## config.mk

```make
export PLATFORM = ihp-sg13g2
export DESIGN_NAME = ldpc_din_flat
export DESIGN_NICKNAME = d
export VERILOG_FILES = /design/src/rtl/ldpc_pkg.sv /design/src/rtl/ldpc_din_if.sv /design/src/rtl/ldpc_din_quant.sv /design/src/rtl/ldpc_din.sv /design/src/flat_wrapper.sv
export SDC_FILE = /design/constraint.sdc
export NUM_CORES = 1
export LEC_CHECK = 0
export ABC_AREA = 1
export BUFFER_PORTS_ARGS = -buffer_cell sg13g2_buf_2
export CAP_MARGIN = 20
export CORE_UTILIZATION = 40
export CTS_CLUSTER_DIAMETER = 30
export CTS_CLUSTER_SIZE = 5
export DETAILED_ROUTE_END_ITERATION = 10
export HOLD_SLACK_MARGIN = 0.06
export PLACE_DENSITY = 0.59
export SLEW_MARGIN = 20
export SYNTH_ARGS = -nofsm -noshare
export SYNTH_HDL_FRONTEND = slang
export SYNTH_SLANG_ARGS = --single-unit
export TNS_END_PERCENT = 1
```

## constraint.sdc

```tcl
create_clock -name clk -period 3.2 [get_ports clk]
set_clock_uncertainty 0.1 [all_clocks]
set_input_delay 0.16 -clock clk [delete_from_list [all_inputs] [get_ports clk]]
set_output_delay 0.16 -clock clk [all_outputs]
set_load 0.02 [all_outputs]
```

## src/rtl/ldpc_pkg.sv

```systemverilog
// Shared constants and types for the LDPC input loader and its neighbours.
package ldpc_pkg;

  localparam int LDPC_N = 9216;
  localparam int LANES  = 12;
  localparam int WORDS  = 768;
  localparam int IW     = 8;
  localparam int QW     = 6;
  localparam int AW     = 10;

  // Symmetric LLR limits: the most-negative code is never stored.
  localparam int SAT_MAX = (1 << (QW - 1)) - 1;
  localparam int SAT_MIN = -SAT_MAX;

  // One-hot loader state encoding.
  typedef enum logic [2:0] {
    IDLE = 3'b001,
    LOAD = 3'b010,
    DONE = 3'b100
  } state_t;

endpackage

```

## src/rtl/ldpc_din_if.sv

```systemverilog
// Soft-bit input stream plus LQ/channel RAM write port of the loader.
interface ldpc_din_if
  import ldpc_pkg::*;
#(
  parameter int IW    = ldpc_pkg::IW,
  parameter int QW    = ldpc_pkg::QW,
  parameter int LANES = ldpc_pkg::LANES,
  parameter int AW    = ldpc_pkg::AW
);

  logic                  din_valid;
  logic                  din_sop;
  logic [IW-1:0]         din;
  logic                  ready;
  logic                  wr_en;
  logic [AW-1:0]         wr_addr;
  logic [LANES*QW-1:0]   wr_data;

  // Upstream source: drives samples, observes ready and the RAM writes.
  modport master (
    output din_valid, din_sop, din,
    input  ready, wr_en, wr_addr, wr_data
  );

  // Loader side.
  modport slave (
    input  din_valid, din_sop, din,
    output ready, wr_en, wr_addr, wr_data
  );

endinterface

```

## src/rtl/ldpc_din_quant.sv

```systemverilog
// Soft-bit requantizer: arithmetic right shift then symmetric saturation.
module ldpc_din_quant #(
  parameter int IW    = 8,
  parameter int QW    = 6,
  parameter int SHIFT = 2
) (
  input  logic signed [IW-1:0] din,
  output logic signed [QW-1:0] q
);

  localparam logic signed [IW-1:0] POS_LIM = IW'((1 << (QW - 1)) - 1);
  localparam logic signed [IW-1:0] NEG_LIM = -POS_LIM;

  logic signed [IW-1:0] shifted;

  // Shift and clamp to [-POS_LIM, +POS_LIM].
  always_comb begin
    shifted = din >>> SHIFT;
    if (shifted > POS_LIM) begin
      q = POS_LIM[QW-1:0];
    end else if (shifted < NEG_LIM) begin
      q = NEG_LIM[QW-1:0];
    end else begin
      q = shifted[QW-1:0];
    end
  end

endmodule

```

## src/rtl/ldpc_din.sv

```systemverilog
// LDPC input loader: requantizes a framed soft-bit stream, packs LANES LLRs
// per word, writes one codeword into the LQ RAM and frames it with sync_out.
//
// state | meaning
// IDLE  | waiting for sop; ready follows !dec_busy
// LOAD  | collecting samples, one RAM write per LANES samples
// DONE  | last word written; sync_out drops at the end of this cycle
module ldpc_din
  import ldpc_pkg::*;
#(
  parameter int IW    = ldpc_pkg::IW,
  parameter int QW    = ldpc_pkg::QW,
  parameter int SHIFT = 2,
  parameter int LANES = ldpc_pkg::LANES,
  parameter int WORDS = ldpc_pkg::WORDS,
  parameter int AW    = ldpc_pkg::AW
) (
  input  logic        clk,
  input  logic        reset_n,
  input  logic        dec_busy,
  output logic        sync_out,
  output logic        frame_err,
  output logic        frame_drop,
  ldpc_din_if.slave   bus
);

  localparam int              LW        = $clog2(LANES);
  localparam logic [LW-1:0]   LAST_LANE = LW'(LANES - 1);
  localparam logic [AW-1:0]   LAST_WORD = AW'(WORDS - 1);

  state_t                state;
  state_t                state_nxt;
  logic [LW-1:0]         lane_cnt;
  logic [AW-1:0]         word_cnt;
  logic [LANES*QW-1:0]   pack;
  logic [LANES*QW-1:0]   pack_nxt;
  logic [LW-1:0]         lane_sel;
  logic signed [QW-1:0]  q;

  logic ready_c;
  logic sop_v;
  logic take_sop;
  logic drop_sop;
  logic restart;
  logic store;
  logic last_lane;
  logic last_word;

  ldpc_din_quant #(
    .IW    (IW),
    .QW    (QW),
    .SHIFT (SHIFT)
  ) u_quant (
    .din (bus.din),
    .q   (q)
  );

  assign bus.ready = ready_c;

  // State register.
  always_ff @(posedge clk or negedge reset_n) begin
    if (!reset_n) begin
      state <= IDLE;
    end else begin
      state <= state_nxt;
    end
  end

  // Next state and per-cycle sample qualification.
  always_comb begin
    state_nxt = state;
    ready_c   = 1'b0;
    take_sop  = 1'b0;
    drop_sop  = 1'b0;
    restart   = 1'b0;
    store     = 1'b0;
    last_lane = 1'b0;
    last_word = 1'b0;
    sop_v     = bus.din_valid & bus.din_sop;

    case (state)
      IDLE, DONE: begin
        ready_c   = !dec_busy;
        take_sop  = sop_v & ready_c;
        drop_sop  = sop_v & !ready_c;
        state_nxt = take_sop ? LOAD : IDLE;
      end
      LOAD: begin
        // A sop here always wins, even on the final sample of the frame.
        restart   = sop_v;
        store     = bus.din_valid & !bus.din_sop;
        last_lane = store && (lane_cnt == LAST_LANE);
        last_word = last_lane && (word_cnt == LAST_WORD);
        if (last_word) begin
          state_nxt = DONE;
        end
      end
      default: begin
        state_nxt = IDLE;
      end
    endcase
  end

  // Insert the current LLR into its lane; a sop always lands in lane 0.
  always_comb begin
    lane_sel = (take_sop | restart) ? '0 : lane_cnt;
    pack_nxt = pack;
    pack_nxt[lane_sel*QW +: QW] = q;
  end

  // Counters, packing register, RAM write port and status pulses.
  always_ff @(posedge clk or negedge reset_n) begin
    if (!reset_n) begin
      lane_cnt    <= '0;
      word_cnt    <= '0;
      pack        <= '0;
      bus.wr_en   <= 1'b0;
      bus.wr_addr <= '0;
      bus.wr_data <= '0;
      frame_err   <= 1'b0;
      frame_drop  <= 1'b0;
      sync_out    <= 1'b0;
    end else begin
      bus.wr_en  <= last_lane;
      frame_err  <= restart;
      frame_drop <= drop_sop;

      if (take_sop | restart) begin
        pack     <= pack_nxt;
        lane_cnt <= LW'(1);
        word_cnt <= '0;
      end else if (store) begin
        pack <= pack_nxt;
        if (last_lane) begin
          lane_cnt    <= '0;
          word_cnt    <= word_cnt + AW'(1);
          bus.wr_addr <= word_cnt;
          bus.wr_data <= pack_nxt;
        end else begin
          lane_cnt <= lane_cnt + LW'(1);
        end
      end

      // sync_out stays high across a restart or a back-to-back frame.
      if (take_sop) begin
        sync_out <= 1'b1;
      end else if (state == DONE) begin
        sync_out <= 1'b0;
      end
    end
  end

endmodule

```

## src/flat_wrapper.sv

```systemverilog
// flat-port wrapper written by rule: the top's interface ports become plain ports
module ldpc_din_flat import ldpc_pkg::*;
#(
  parameter int IW    = ldpc_pkg::IW,
  parameter int QW    = ldpc_pkg::QW,
  parameter int SHIFT = 2,
  parameter int LANES = ldpc_pkg::LANES,
  parameter int WORDS = ldpc_pkg::WORDS,
  parameter int AW    = ldpc_pkg::AW
)
  (clk, reset_n, dec_busy, sync_out, frame_err, frame_drop, bus_din_valid, bus_din_sop, bus_din, bus_ready, bus_wr_en, bus_wr_addr, bus_wr_data);
  ldpc_din_if #(.IW(IW), .QW(QW), .LANES(LANES), .AW(AW)) bus_i ();
  input  logic clk;
  input  logic reset_n;
  input  logic dec_busy;
  output logic sync_out;
  output logic frame_err;
  output logic frame_drop;
  input wire logic [$bits(bus_i.din_valid)-1:0] bus_din_valid;
  input wire logic [$bits(bus_i.din_sop)-1:0] bus_din_sop;
  input wire logic [$bits(bus_i.din)-1:0] bus_din;
  output wire logic [$bits(bus_i.ready)-1:0] bus_ready;
  output wire logic [$bits(bus_i.wr_en)-1:0] bus_wr_en;
  output wire logic [$bits(bus_i.wr_addr)-1:0] bus_wr_addr;
  output wire logic [$bits(bus_i.wr_data)-1:0] bus_wr_data;
  assign bus_i.din_valid = bus_din_valid;
  assign bus_i.din_sop = bus_din_sop;
  assign bus_i.din = bus_din;
  assign bus_ready = bus_i.ready;
  assign bus_wr_en = bus_i.wr_en;
  assign bus_wr_addr = bus_i.wr_addr;
  assign bus_wr_data = bus_i.wr_data;
  ldpc_din #(.IW(IW), .QW(QW), .SHIFT(SHIFT), .LANES(LANES), .WORDS(WORDS), .AW(AW)) u_core (.clk(clk), .reset_n(reset_n), .dec_busy(dec_busy), .sync_out(sync_out), .frame_err(frame_err), .frame_drop(frame_drop), .bus(bus_i));
endmodule
```

==> results.json, run 1 <==
{
  "worst_pin_slew_ns": 0.465,
  "wl_per_cell_um": 25.3,
  "grt_max_degree": 17,
  "slew_violations": 0,
  "drv_fanout": 1,
  "grtUsageTotal": 0.0809,
  "status": "finished, violations left",
  "ir_worst_vdd_uv": 58200,
  "path_clk_slew_ns": 0.03,
  "drive_gt1_frac": 0.140,
  "cts_root_buf": "buf_8",
  "finalWirelength_mm": 32.9,
  "yosys.area.top_type": "dfrbpq_1",
  "grt_pass1_wl_mm": 51.8,
  "power_density_mw_per_mm2": 408,
  "arrival_ns": 2.79,
  "numCtsBuffers": 49,
  "cts_sinks": 175,
  "synth.avg_cell_area_um2": 14.6,
  "max-cap-violations": 0,
  "grt_pass1_vias": 7880,
  "tritoncts": "done",
  "cts_max_level": 5,
  "syn_area_mm2": 0.0158,
  "portBuffers": 97,
  "fin_crit_sh": 0.822,
  "hold_path_class": "reg2reg",
  "dr_wl_metal4_um": 574,
  "rsz0062_at_grt": "no",
  "wl_metal2_mm": 16.8,
  "clkLatencyLatePin_ns": 0.39,
  "rows": 52,
  "crit_type": "reg2reg",
  "synth_cell_type_count": 26,
  "drtPass1Iterations": 4,
  "area_growth_pct": 18.2,
  "fin_nets": 1300,
  "grt_overflow": 0,
  "fp.dieH_um": 234,
  "power_leakage_uw": 1.36,
  "vias_per_cell": 5.80,
  "detail_route.iter0.violations": 375,
  "num_vias": 7536,
  "synthCells": 1081,
  "ys_ff_latch": 175,
  "dp_hpwl_mm": 25.0,
  "die_x_um": 234,
  "tns_ns": 0,
  "timing.rr.start": "u_core.state[2]",
  "r2r_slack_ns": 0.57,
  "r2r-end": "u_core.bus.wr_data[15]",
  "startpoint": "u_core.state[2]",
  "start_util": 0.405,
  "maxSlewHeadroom": 0.815,
  "ys_seq_area_frac": 0.543,
  "dieArea_mm2": 0.0546,
  "metal3_length_mm": 15.5,
  "post_cts_resized": 0,
  "violations": "max-fanout violations",
  "drc_errors": 0,
  "ys.flop_type": "dfrbpq_1",
  "hold_viol_final": 0,
  "worst_hold_slack_ns": 0.188,
  "yosysMostFrequentCell": "nand2_1",
  "synth_nets": 1094,
  "n_antenna_cell": 0,
  "detail-route-antenna-nets": 0,
  "gp_congestion": 0.467,
  "worst_setup_path_end_kind": "flip-flop",
  "yosysWarningCount": 1,
  "yosys-top-cells-area": "dfrbpq_1 (54%), nand2_1 (21%), nor2_1 (4.1%)",
  "grt_antenna_before_repair": 0,
  "cts.path.max_buffers": 3,
  "cp_max_fo": 8,
  "crit_end": "u_core.bus.wr_data[15]",
  "hold_depth": 2,
  "required_ns": 3.36,
  "rr_worst_depth": 14,
  "io_pins": 100,
  "timing.fmax_ghz": 0.380,
  "synth_common_cells": "nand2_1 (462), dfrbpq_1 (175), nor2_1 (89)",
  "min_period_ns": 2.63,
  "finalSetupViolCount": 0,
  "critPathLaunchType": "flip-flop",
  "core-area_mm2": 0.0390,
  "p_total_uw": 7610,
  "tap_cells": 0,
  "netlist.area_leader.share": 0.543
}
-- how the worst min path moves through the flow --
stage	to	start	slack, ns
floorplan	u_core.frame_drop	dec_busy	0.15
global placement	u_core.word_cnt[5]	u_core.word_cnt[5]	0.18
detailed placement	u_core.bus.wr_data[44]	u_core.bus.wr_data[44]	0.18
CTS	u_core.bus.wr_data[55]	reset_n	0.06
global route	u_core.pack[29]	u_core.pack[29]	0.20
finish	u_core.bus.wr_data[48]	u_core.bus.wr_data[48]	0.19
-- logic make-up after synthesis --
logic type | after synthesis | synth area share
AO/OA/AOI/OAI | 85 | 0.0517
AND/OR/NAND/NOR | 696 | 0.345
XOR/XNOR | 2 | 0.00184
flip-flops | 175 | 0.543
buffers and inverters | 123 | 0.0581
-- metal layers --
layer | share of wire | track usage | up-vias
Metal3 | 0.47 | 0.138 | 104
Metal2 | 0.51 | 0.191 | 3439
Metal5 | 0.00037 | 0 | -
Metal1 | - | - | 3991
Metal4 | 0.017 | 0.000319 | 2
-- timing repair --
| item | CTS | global route |
|---|---|---|
| setup buffers | 0 | 0 |
| endpoints found under the hold margin | 18 | 3 |
| hold buffers | 11 | 1 |
-- registers in the layout, summed over array words and instances, names as in the netlist --
signal / cells
u_core.bus.wr_data: 72
u_core.pack: 72
u_core.bus.wr_addr: 10
u_core.word_cnt: 10
u_core.lane_cnt: 4
u_core.state: 3
u_core.bus.wr_en: 1
u_core.frame_drop: 1
u_core.frame_err: 1
u_core.sync_out: 1
-- cell usage in the layout (no fill, tap or decap), types with 14 or more instances in the layout --
cell type	synthesis	routed
inv_1	61	76
dfrbpq_1	175	175
o21ai_1	31	31
buf_1	43	104
buf_8	4	33
nor2_1	89	89
a21oi_1	40	40
nand3_1	39	39
buf_2	4	98
nand4_1	31	31
nand2_1	462	462
buf_16	0	16
nor3_1	18	18
nor2b_1	14	14
nand2_2	24	24
-- cell type report --
class	count	area, µm²
clock inverters	15	81.6
multi-input cells	783	6290
inverters	64	357
flip-flops and latches	175	8570
fillers	2363	20300
clock buffers	49	1500
repair buffers	214	1840
-- stage by stage --
stage | instances | setup WS, ns | util | area (µm²)
floorplan | 1081 | 1.42 | - | 15800
global placement | 1224 | 0.683 | 0.433 | 16900
detailed placement | 1224 | 0.636 | 0.433 | 16900
CTS | 1299 | 0.617 | 0.478 | 18600
global route | 1300 | 0.315 | 0.479 | 18600
finish | 1300 | 0.569 | 0.479 | 18600
-- power breakdown --
group | total (µW) | switching (µW) | internal, µW
registers | 3610 | 129 | 3480
logic | 1780 | 1270 | 517
clock network | 2220 | 724 | 1500
total | 7610 | 2120 | 5490
-- critical path, stage by stage (launching register included) --
cell and delay, ns:
dfrbpq_1 0.20, xnor2_1 0.13, nand3_1 0.08, nor2b_2 0.05, nor2b_1 0.27, o21ai_1 0.33
nand2_2 0.14, nand3_1 0.19, nor2b_1 0.29, buf_2 0.21, buf_1 0.17, nand4_1 0.18
nand2_1 0.09, nand2_1 0.06, nand2_1 0.04
No activity file was read; power rests on OpenSTA's default activity.
==> run 2: changes to the inputs <==
==> constraint.sdc (replaced) <==
create_clock -name clk -period 2.5 [get_ports clk]
set_clock_uncertainty 0.1 [all_clocks]
set_input_delay 0.125 -clock clk [delete_from_list [all_inputs] [get_ports clk]]
set_output_delay 0.125 -clock clk [all_outputs]
set_load 0.02 [all_outputs]
==> run 2 against run 1 <==
Against the previous run: the run still ends with max-fanout violations unresolved; die area is the same; sequential power rose by 28%; first-iteration DRC count fell by 16%; wire length fell by 0.68%; largest cell class unchanged; flip-flop and latch count is the same; highest routed layer unchanged; final area increased by 1.1%.
==> results.json, run 2 (same netlist as run 1, synthesis figures left out) <==
{
  "detail_route.iter0.violations": 315,
  "required_ns": 2.65,
  "tritoncts": "done",
  "power_leakage_uw": 1.34,
  "grt_overflow": 0,
  "layout_common_cells": "nand2_1 (461), dfrbpq_1 (175), buf_1 (116)",
  "grt_antenna_before_repair": 0,
  "final_common_cell": "nand2_1",
  "numCtsBuffers": 49,
  "fp.dieH_um": 234,
  "seq_area_mm2": 0.00857,
  "fin_crit_sh": 0.898,
  "power_density_mw_per_mm2": 518,
  "startpoint": "u_core.state[2]",
  "finalWirelength_mm": 32.6,
  "critPathLaunchType": "flip-flop",
  "core-area_mm2": 0.0390,
  "vias_per_cell": 5.65,
  "dp_hpwl_mm": 24.9,
  "grt_max_degree": 17,
  "worst_hold_slack_ns": 0.0987,
  "area_growth_pct": 19.5,
  "hold_viol_final": 0,
  "crit_end": "u_core.bus.wr_data[15]",
  "biggestRegsByFlops": "u_core.bus.wr_data: 72 flops, u_core.pack: 72 flops",
  "gp_congestion": 0.465,
  "worst_setup_path_end_kind": "flip-flop",
  "violations": "max-fanout violations",
  "drtPass1Iterations": 4,
  "num_vias": 7477,
  "cts.path.max_buffers": 3,
  "min_period_ns": 2.24,
  "maxSlewHeadroom": 0.829,
  "hold_path_class": "in2async",
  "arrival_ns": 2.40,
  "slew_violations": 0,
  "multiInputGateArea_mm2": 0.00629,
  "path_clk_slew_ns": 0.03,
  "cp_max_fo": 8,
  "dieArea_mm2": 0.0546,
  "max-cap-violations": 0,
  "status": "finished, violations left",
  "wl_per_cell_um": 24.6,
  "cts_root_buf": "buf_8",
  "cts_sinks": 175,
  "detail-route-antenna-nets": 0,
  "r2r-end": "u_core.bus.wr_data[15]",
  "ir_worst_vdd_uv": 12900,
  "portBuffers": 97,
  "grtUsageTotal": 0.0803,
  "timing.rr.start": "u_core.state[2]",
  "finalSetupViolCount": 0,
  "die_x_um": 234,
  "grt_pass1_wl_mm": 51.4,
  "crit_type": "reg2reg",
  "drc_errors": 0,
  "fin_nets": 1324,
  "n_antenna_cell": 0,
  "fillers": 2390,
  "start_util": 0.405,
  "io_pins": 100,
  "tns_ns": 0,
  "drv_fanout": 1,
  "tap_cells": 0,
  "cts_max_level": 5,
  "clkLatencyLatePin_ns": 0.38,
  "drive_gt1_frac": 0.148,
  "grt_pass1_vias": 7864,
  "rsz0062_at_grt": "no",
  "worst_pin_slew_ns": 0.429,
  "rr_worst_depth": 16,
  "timing.fmax_ghz": 0.446,
  "r2r_slack_ns": 0.26,
  "rows": 52
}
==> run 2: per-stage QoR <==
step | cell area (µm²) | worst slack [ns] | power [µW] | std cells | util
finish | 18900 | 0.256 | 9780 | 1324 | 0.484
global route | 18900 | 0.00517 | 10300 | 1324 | 0.484
CTS | 18800 | 0.185 | 9810 | 1323 | 0.484
detailed placement | 17100 | 0.237 | 6930 | 1248 | 0.438
global placement | 17100 | 0.310 | 6900 | 1248 | 0.438
floorplan | 15800 | 0.721 | 6300 | 1081 | -
==> run 2: worst min path at each step <==
| stage | start | end | slack [ns] | depth (start not counted) |
|---|---|---|---|---|
| 2_1_floorplan | dec_busy | u_core.frame_drop | 0.11 | 2 |
| 3_3_place_gp | u_core.word_cnt[5] | u_core.word_cnt[5] | 0.18 | 2 |
| 3_5_place_dp | u_core.word_cnt[5] | u_core.word_cnt[5] | 0.18 | 2 |
| 4_1_cts | reset_n | u_core.bus.wr_data[54] | 0.09 | 2 |
| 5_1_grt | reset_n | u_core.bus.wr_data[8] | 0.09 | 2 |
| 6_report | reset_n | u_core.bus.wr_data[8] | 0.1 | 2 |
==> run 2: worst max-delay path, stage by stage (launching register included) <==
cell,delay (ns)
dfrbpq_1,0.21
xnor2_1,0.14
nand3_1,0.15
nor2b_2,0.10
nor2b_1,0.08
o21ai_1,0.18
nand2_2,0.18
buf_4,0.14
nand2_1,0.04
nand2_1,0.07
nand2_1,0.04
nand2_1,0.28
buf_1,0.16
nand4_1,0.06
nand2_1,0.09
nand2_1,0.05
nand2_1,0.05
==> run 2: routing by layer <==
| layer | vias up | track usage | wire length, µm |
|---|---|---|---|
| Metal5 | - | 0 | 18 |
| Metal4 | 2 | 0 | 514 |
| Metal3 | 75 | 0.139 | 15400 |
| Metal2 | 3365 | 0.187 | 16700 |
| Metal1 | 4035 | - | - |
==> run 2: timing repair <==
action                     CTS  global route
gates resized for setup      0             3
setup buffers                0             1
hold endpoints to repair    18             0
setup endpoints to repair    0            16
hold buffers                11             0
==> run 2: final cells by class <==
| class | count | area share |
|---|---|---|
| inverter | 64 | 0.0190 |
| multi-input combinational | 783 | 0.334 |
| clock buffer | 49 | 0.0798 |
| sequential | 175 | 0.455 |
| timing repair buffer | 238 | 0.108 |
| clock inverter | 15 | 0.00433 |
==> run 2: where the power goes <==
group / switching (µW) / internal (µW)
logic: 1590 / 724
clock network: 923 / 1920
registers: 168 / 4450
==> run 3: changes to the inputs <==
==> constraint.sdc (replaced) <==
create_clock -name clk -period 2.1 [get_ports clk]
set_clock_uncertainty 0.1 [all_clocks]
set_input_delay 0.105 -clock clk [delete_from_list [all_inputs] [get_ports clk]]
set_output_delay 0.105 -clock clk [all_outputs]
set_load 0.02 [all_outputs]
==> run 3 against run 2 <==
Against the previous run: the flow still finishes with violations (max-fanout violations); setup slack lost 0.15 ns; non-clock buffer count grew 35; die area is the same; critical path depth shrank 2; hold slack gained 0.090 ns; final area grew 2.0%; via count grew 3.5%; first-iteration DRC count grew 27%; final cell count grew 2.6%; largest cell class unchanged; largest power group unchanged; highest routed layer unchanged.
==> results.json, run 3 (same netlist as run 1, synthesis figures left out) <==
{
  "dp_hpwl_mm": 25.0,
  "n_antenna_cell": 0,
  "drv_fanout": 1,
  "drc_errors": 0,
  "path_clk_slew_ns": 0.03,
  "area_growth_pct": 21.9,
  "grt_pass1_wl_mm": 52.3,
  "r2r-end": "u_core.pack[14]",
  "portBuffers": 97,
  "core-area_mm2": 0.0390,
  "fin_crit_sh": 0.951,
  "gp_congestion": 0.471,
  "cts_sinks": 175,
  "maxSlewHeadroom": 0.893,
  "finalWirelength_mm": 33.3,
  "fin_nets": 1359,
  "worst_pin_slew_ns": 0.269,
  "cts_root_buf": "buf_8",
  "p_total_uw": 12000,
  "drtPass1Iterations": 5,
  "fin_util": 0.494,
  "rsz0062_at_grt": "yes",
  "wl_per_cell_um": 24.5,
  "cts_max_level": 5,
  "max-cap-violations": 0,
  "use_metal2": 0.193,
  "hold_depth": 2,
  "die_x_um": 234,
  "power_density_mw_per_mm2": 622,
  "clkLatencyLatePin_ns": 0.37,
  "violations": "max-fanout violations",
  "power_leakage_uw": 1.33,
  "numCtsBuffers": 49,
  "detail-route-antenna-nets": 0,
  "vias_per_cell": 5.69,
  "finalSetupViolCount": 0,
  "tritoncts": "done",
  "grtUsageTotal": 0.0816,
  "layout_common_cells": "nand2_1 (455), dfrbpq_1 (174), buf_1 (136)",
  "required_ns": 2.25,
  "cp_max_fo": 7,
  "ir_worst_vdd_uv": 26100,
  "fp.dieH_um": 234,
  "grt_overflow": 0,
  "grt_antenna_before_repair": 0,
  "start_util": 0.405,
  "tap_cells": 0,
  "grt_max_degree": 17,
  "biggestRegsByFlops": "u_core.bus.wr_data: 72 flops, u_core.pack: 72 flops",
  "worst_setup_path_end_kind": "flip-flop",
  "cts.path.max_buffers": 3,
  "crit_type": "reg2reg",
  "timing.rr.start": "u_core.state[2]",
  "r2r_slack_ns": 0.10,
  "num_vias": 7735,
  "holdPathEnd": "u_core.bus.wr_data[26]",
  "slew_violations": 0,
  "io_pins": 100,
  "use_metal3": 0.138,
  "final_common_cell": "nand2_1",
  "rows": 52,
  "critPathLaunchType": "flip-flop",
  "status": "finished, violations left",
  "detail_route.iter0.violations": 400,
  "busiest_layer": "Metal2",
  "grt_pass1_vias": 7975,
  "hold_path_class": "reg2reg",
  "hold_viol_final": 0,
  "dieArea_mm2": 0.0546,
  "rr_worst_depth": 14,
  "grt.metal4_usage": 0.000718,
  "arrival_ns": 2.14,
  "timing.fmax_ghz": 0.501,
  "drive_gt1_frac": 0.163,
  "holdCritStartpoint": "u_core.bus.wr_data[26]",
  "min_period_ns": 2.00
}
-- run 3: cell count changes in the layout (fill, tap and decap cells not counted), sizes merged --
cell / before / now
buf: 276 / 310
dlygate4sd3: 11 / 12
-- run 3: final cells by class --
type	instances	area, µm²
clock buffers	49	1500
inverters	64	359
multi-input cells	783	6330
repair buffers	273	2380
clock inverters	15	81.6
fillers	2329	19700
flip-flops and latches	175	8570
-- run 3: metal layers --
metal | up-vias | wire length [µm]
Metal5 | - | 71
Metal4 | 5 | 853
Metal3 | 105 | 15400
Metal2 | 3521 | 17000
Metal1 | 4104 | -
-- run 3: repair_timing --
action,in CTS,in global routing
gates resized for setup,2,26
setup buffers,2,11
endpoints found under the hold margin,27,0
hold buffers,12,0
pin swaps,0,7
endpoints found under the setup margin,11,122
-- run 3: power by group --
group          switching, µW  internal (µW)
Clock                   1120           2280
Sequential               200           5300
Combinational           1990           1070
Total                   3310           8650
-- run 3: critical path: stages (launching register included) --
cell and delay [ns]:
dfrbpq_2 0.20, xnor2_1 0.13, nand3_1 0.15, nor2b_2 0.09, nor2b_2 0.07, buf_1 0.11, nand3_1 0.05, nor2b_1 0.14
nor2b_1 0.17, buf_2 0.15, buf_1 0.15, nand4_1 0.19, nand2_1 0.09, nand2_1 0.06, nand2_1 0.04
-- run 3: per-stage QoR --
stage	hold slack [ns]	worst slack [ns]	setup TNS [ns]	instances	cell area, µm²
5_1_grt	0.201	-0.0477	-0.593	1359	19200
3_3_place_gp	0.173	-0.00687	-0.0122	1270	17300
3_5_place_dp	0.177	-0.0174	-0.0572	1270	17300
2_1_floorplan	0.0946	0.321	0	1081	15800
6_report	0.189	0.104	0	1359	19200
4_1_cts	0.190	0.0273	0	1348	19100
-- run 3: worst max-delay path by stage --
stage	start	endpoint	slack, ns	cells after the start
2_1_floorplan	u_core.state[2]	u_core.pack[64]	0.32	17
3_3_place_gp	bus_din_sop	u_core.bus.wr_data[7]	-0.007	16
3_5_place_dp	u_core.state[2]	u_core.pack[22]	-0.02	14
4_1_cts	u_core.state[2]	u_core.pack[7]	0.03	14
5_1_grt	u_core.state[2]	u_core.bus.wr_data[47]	-0.05	15
6_report	u_core.state[2]	u_core.pack[14]	0.10	14
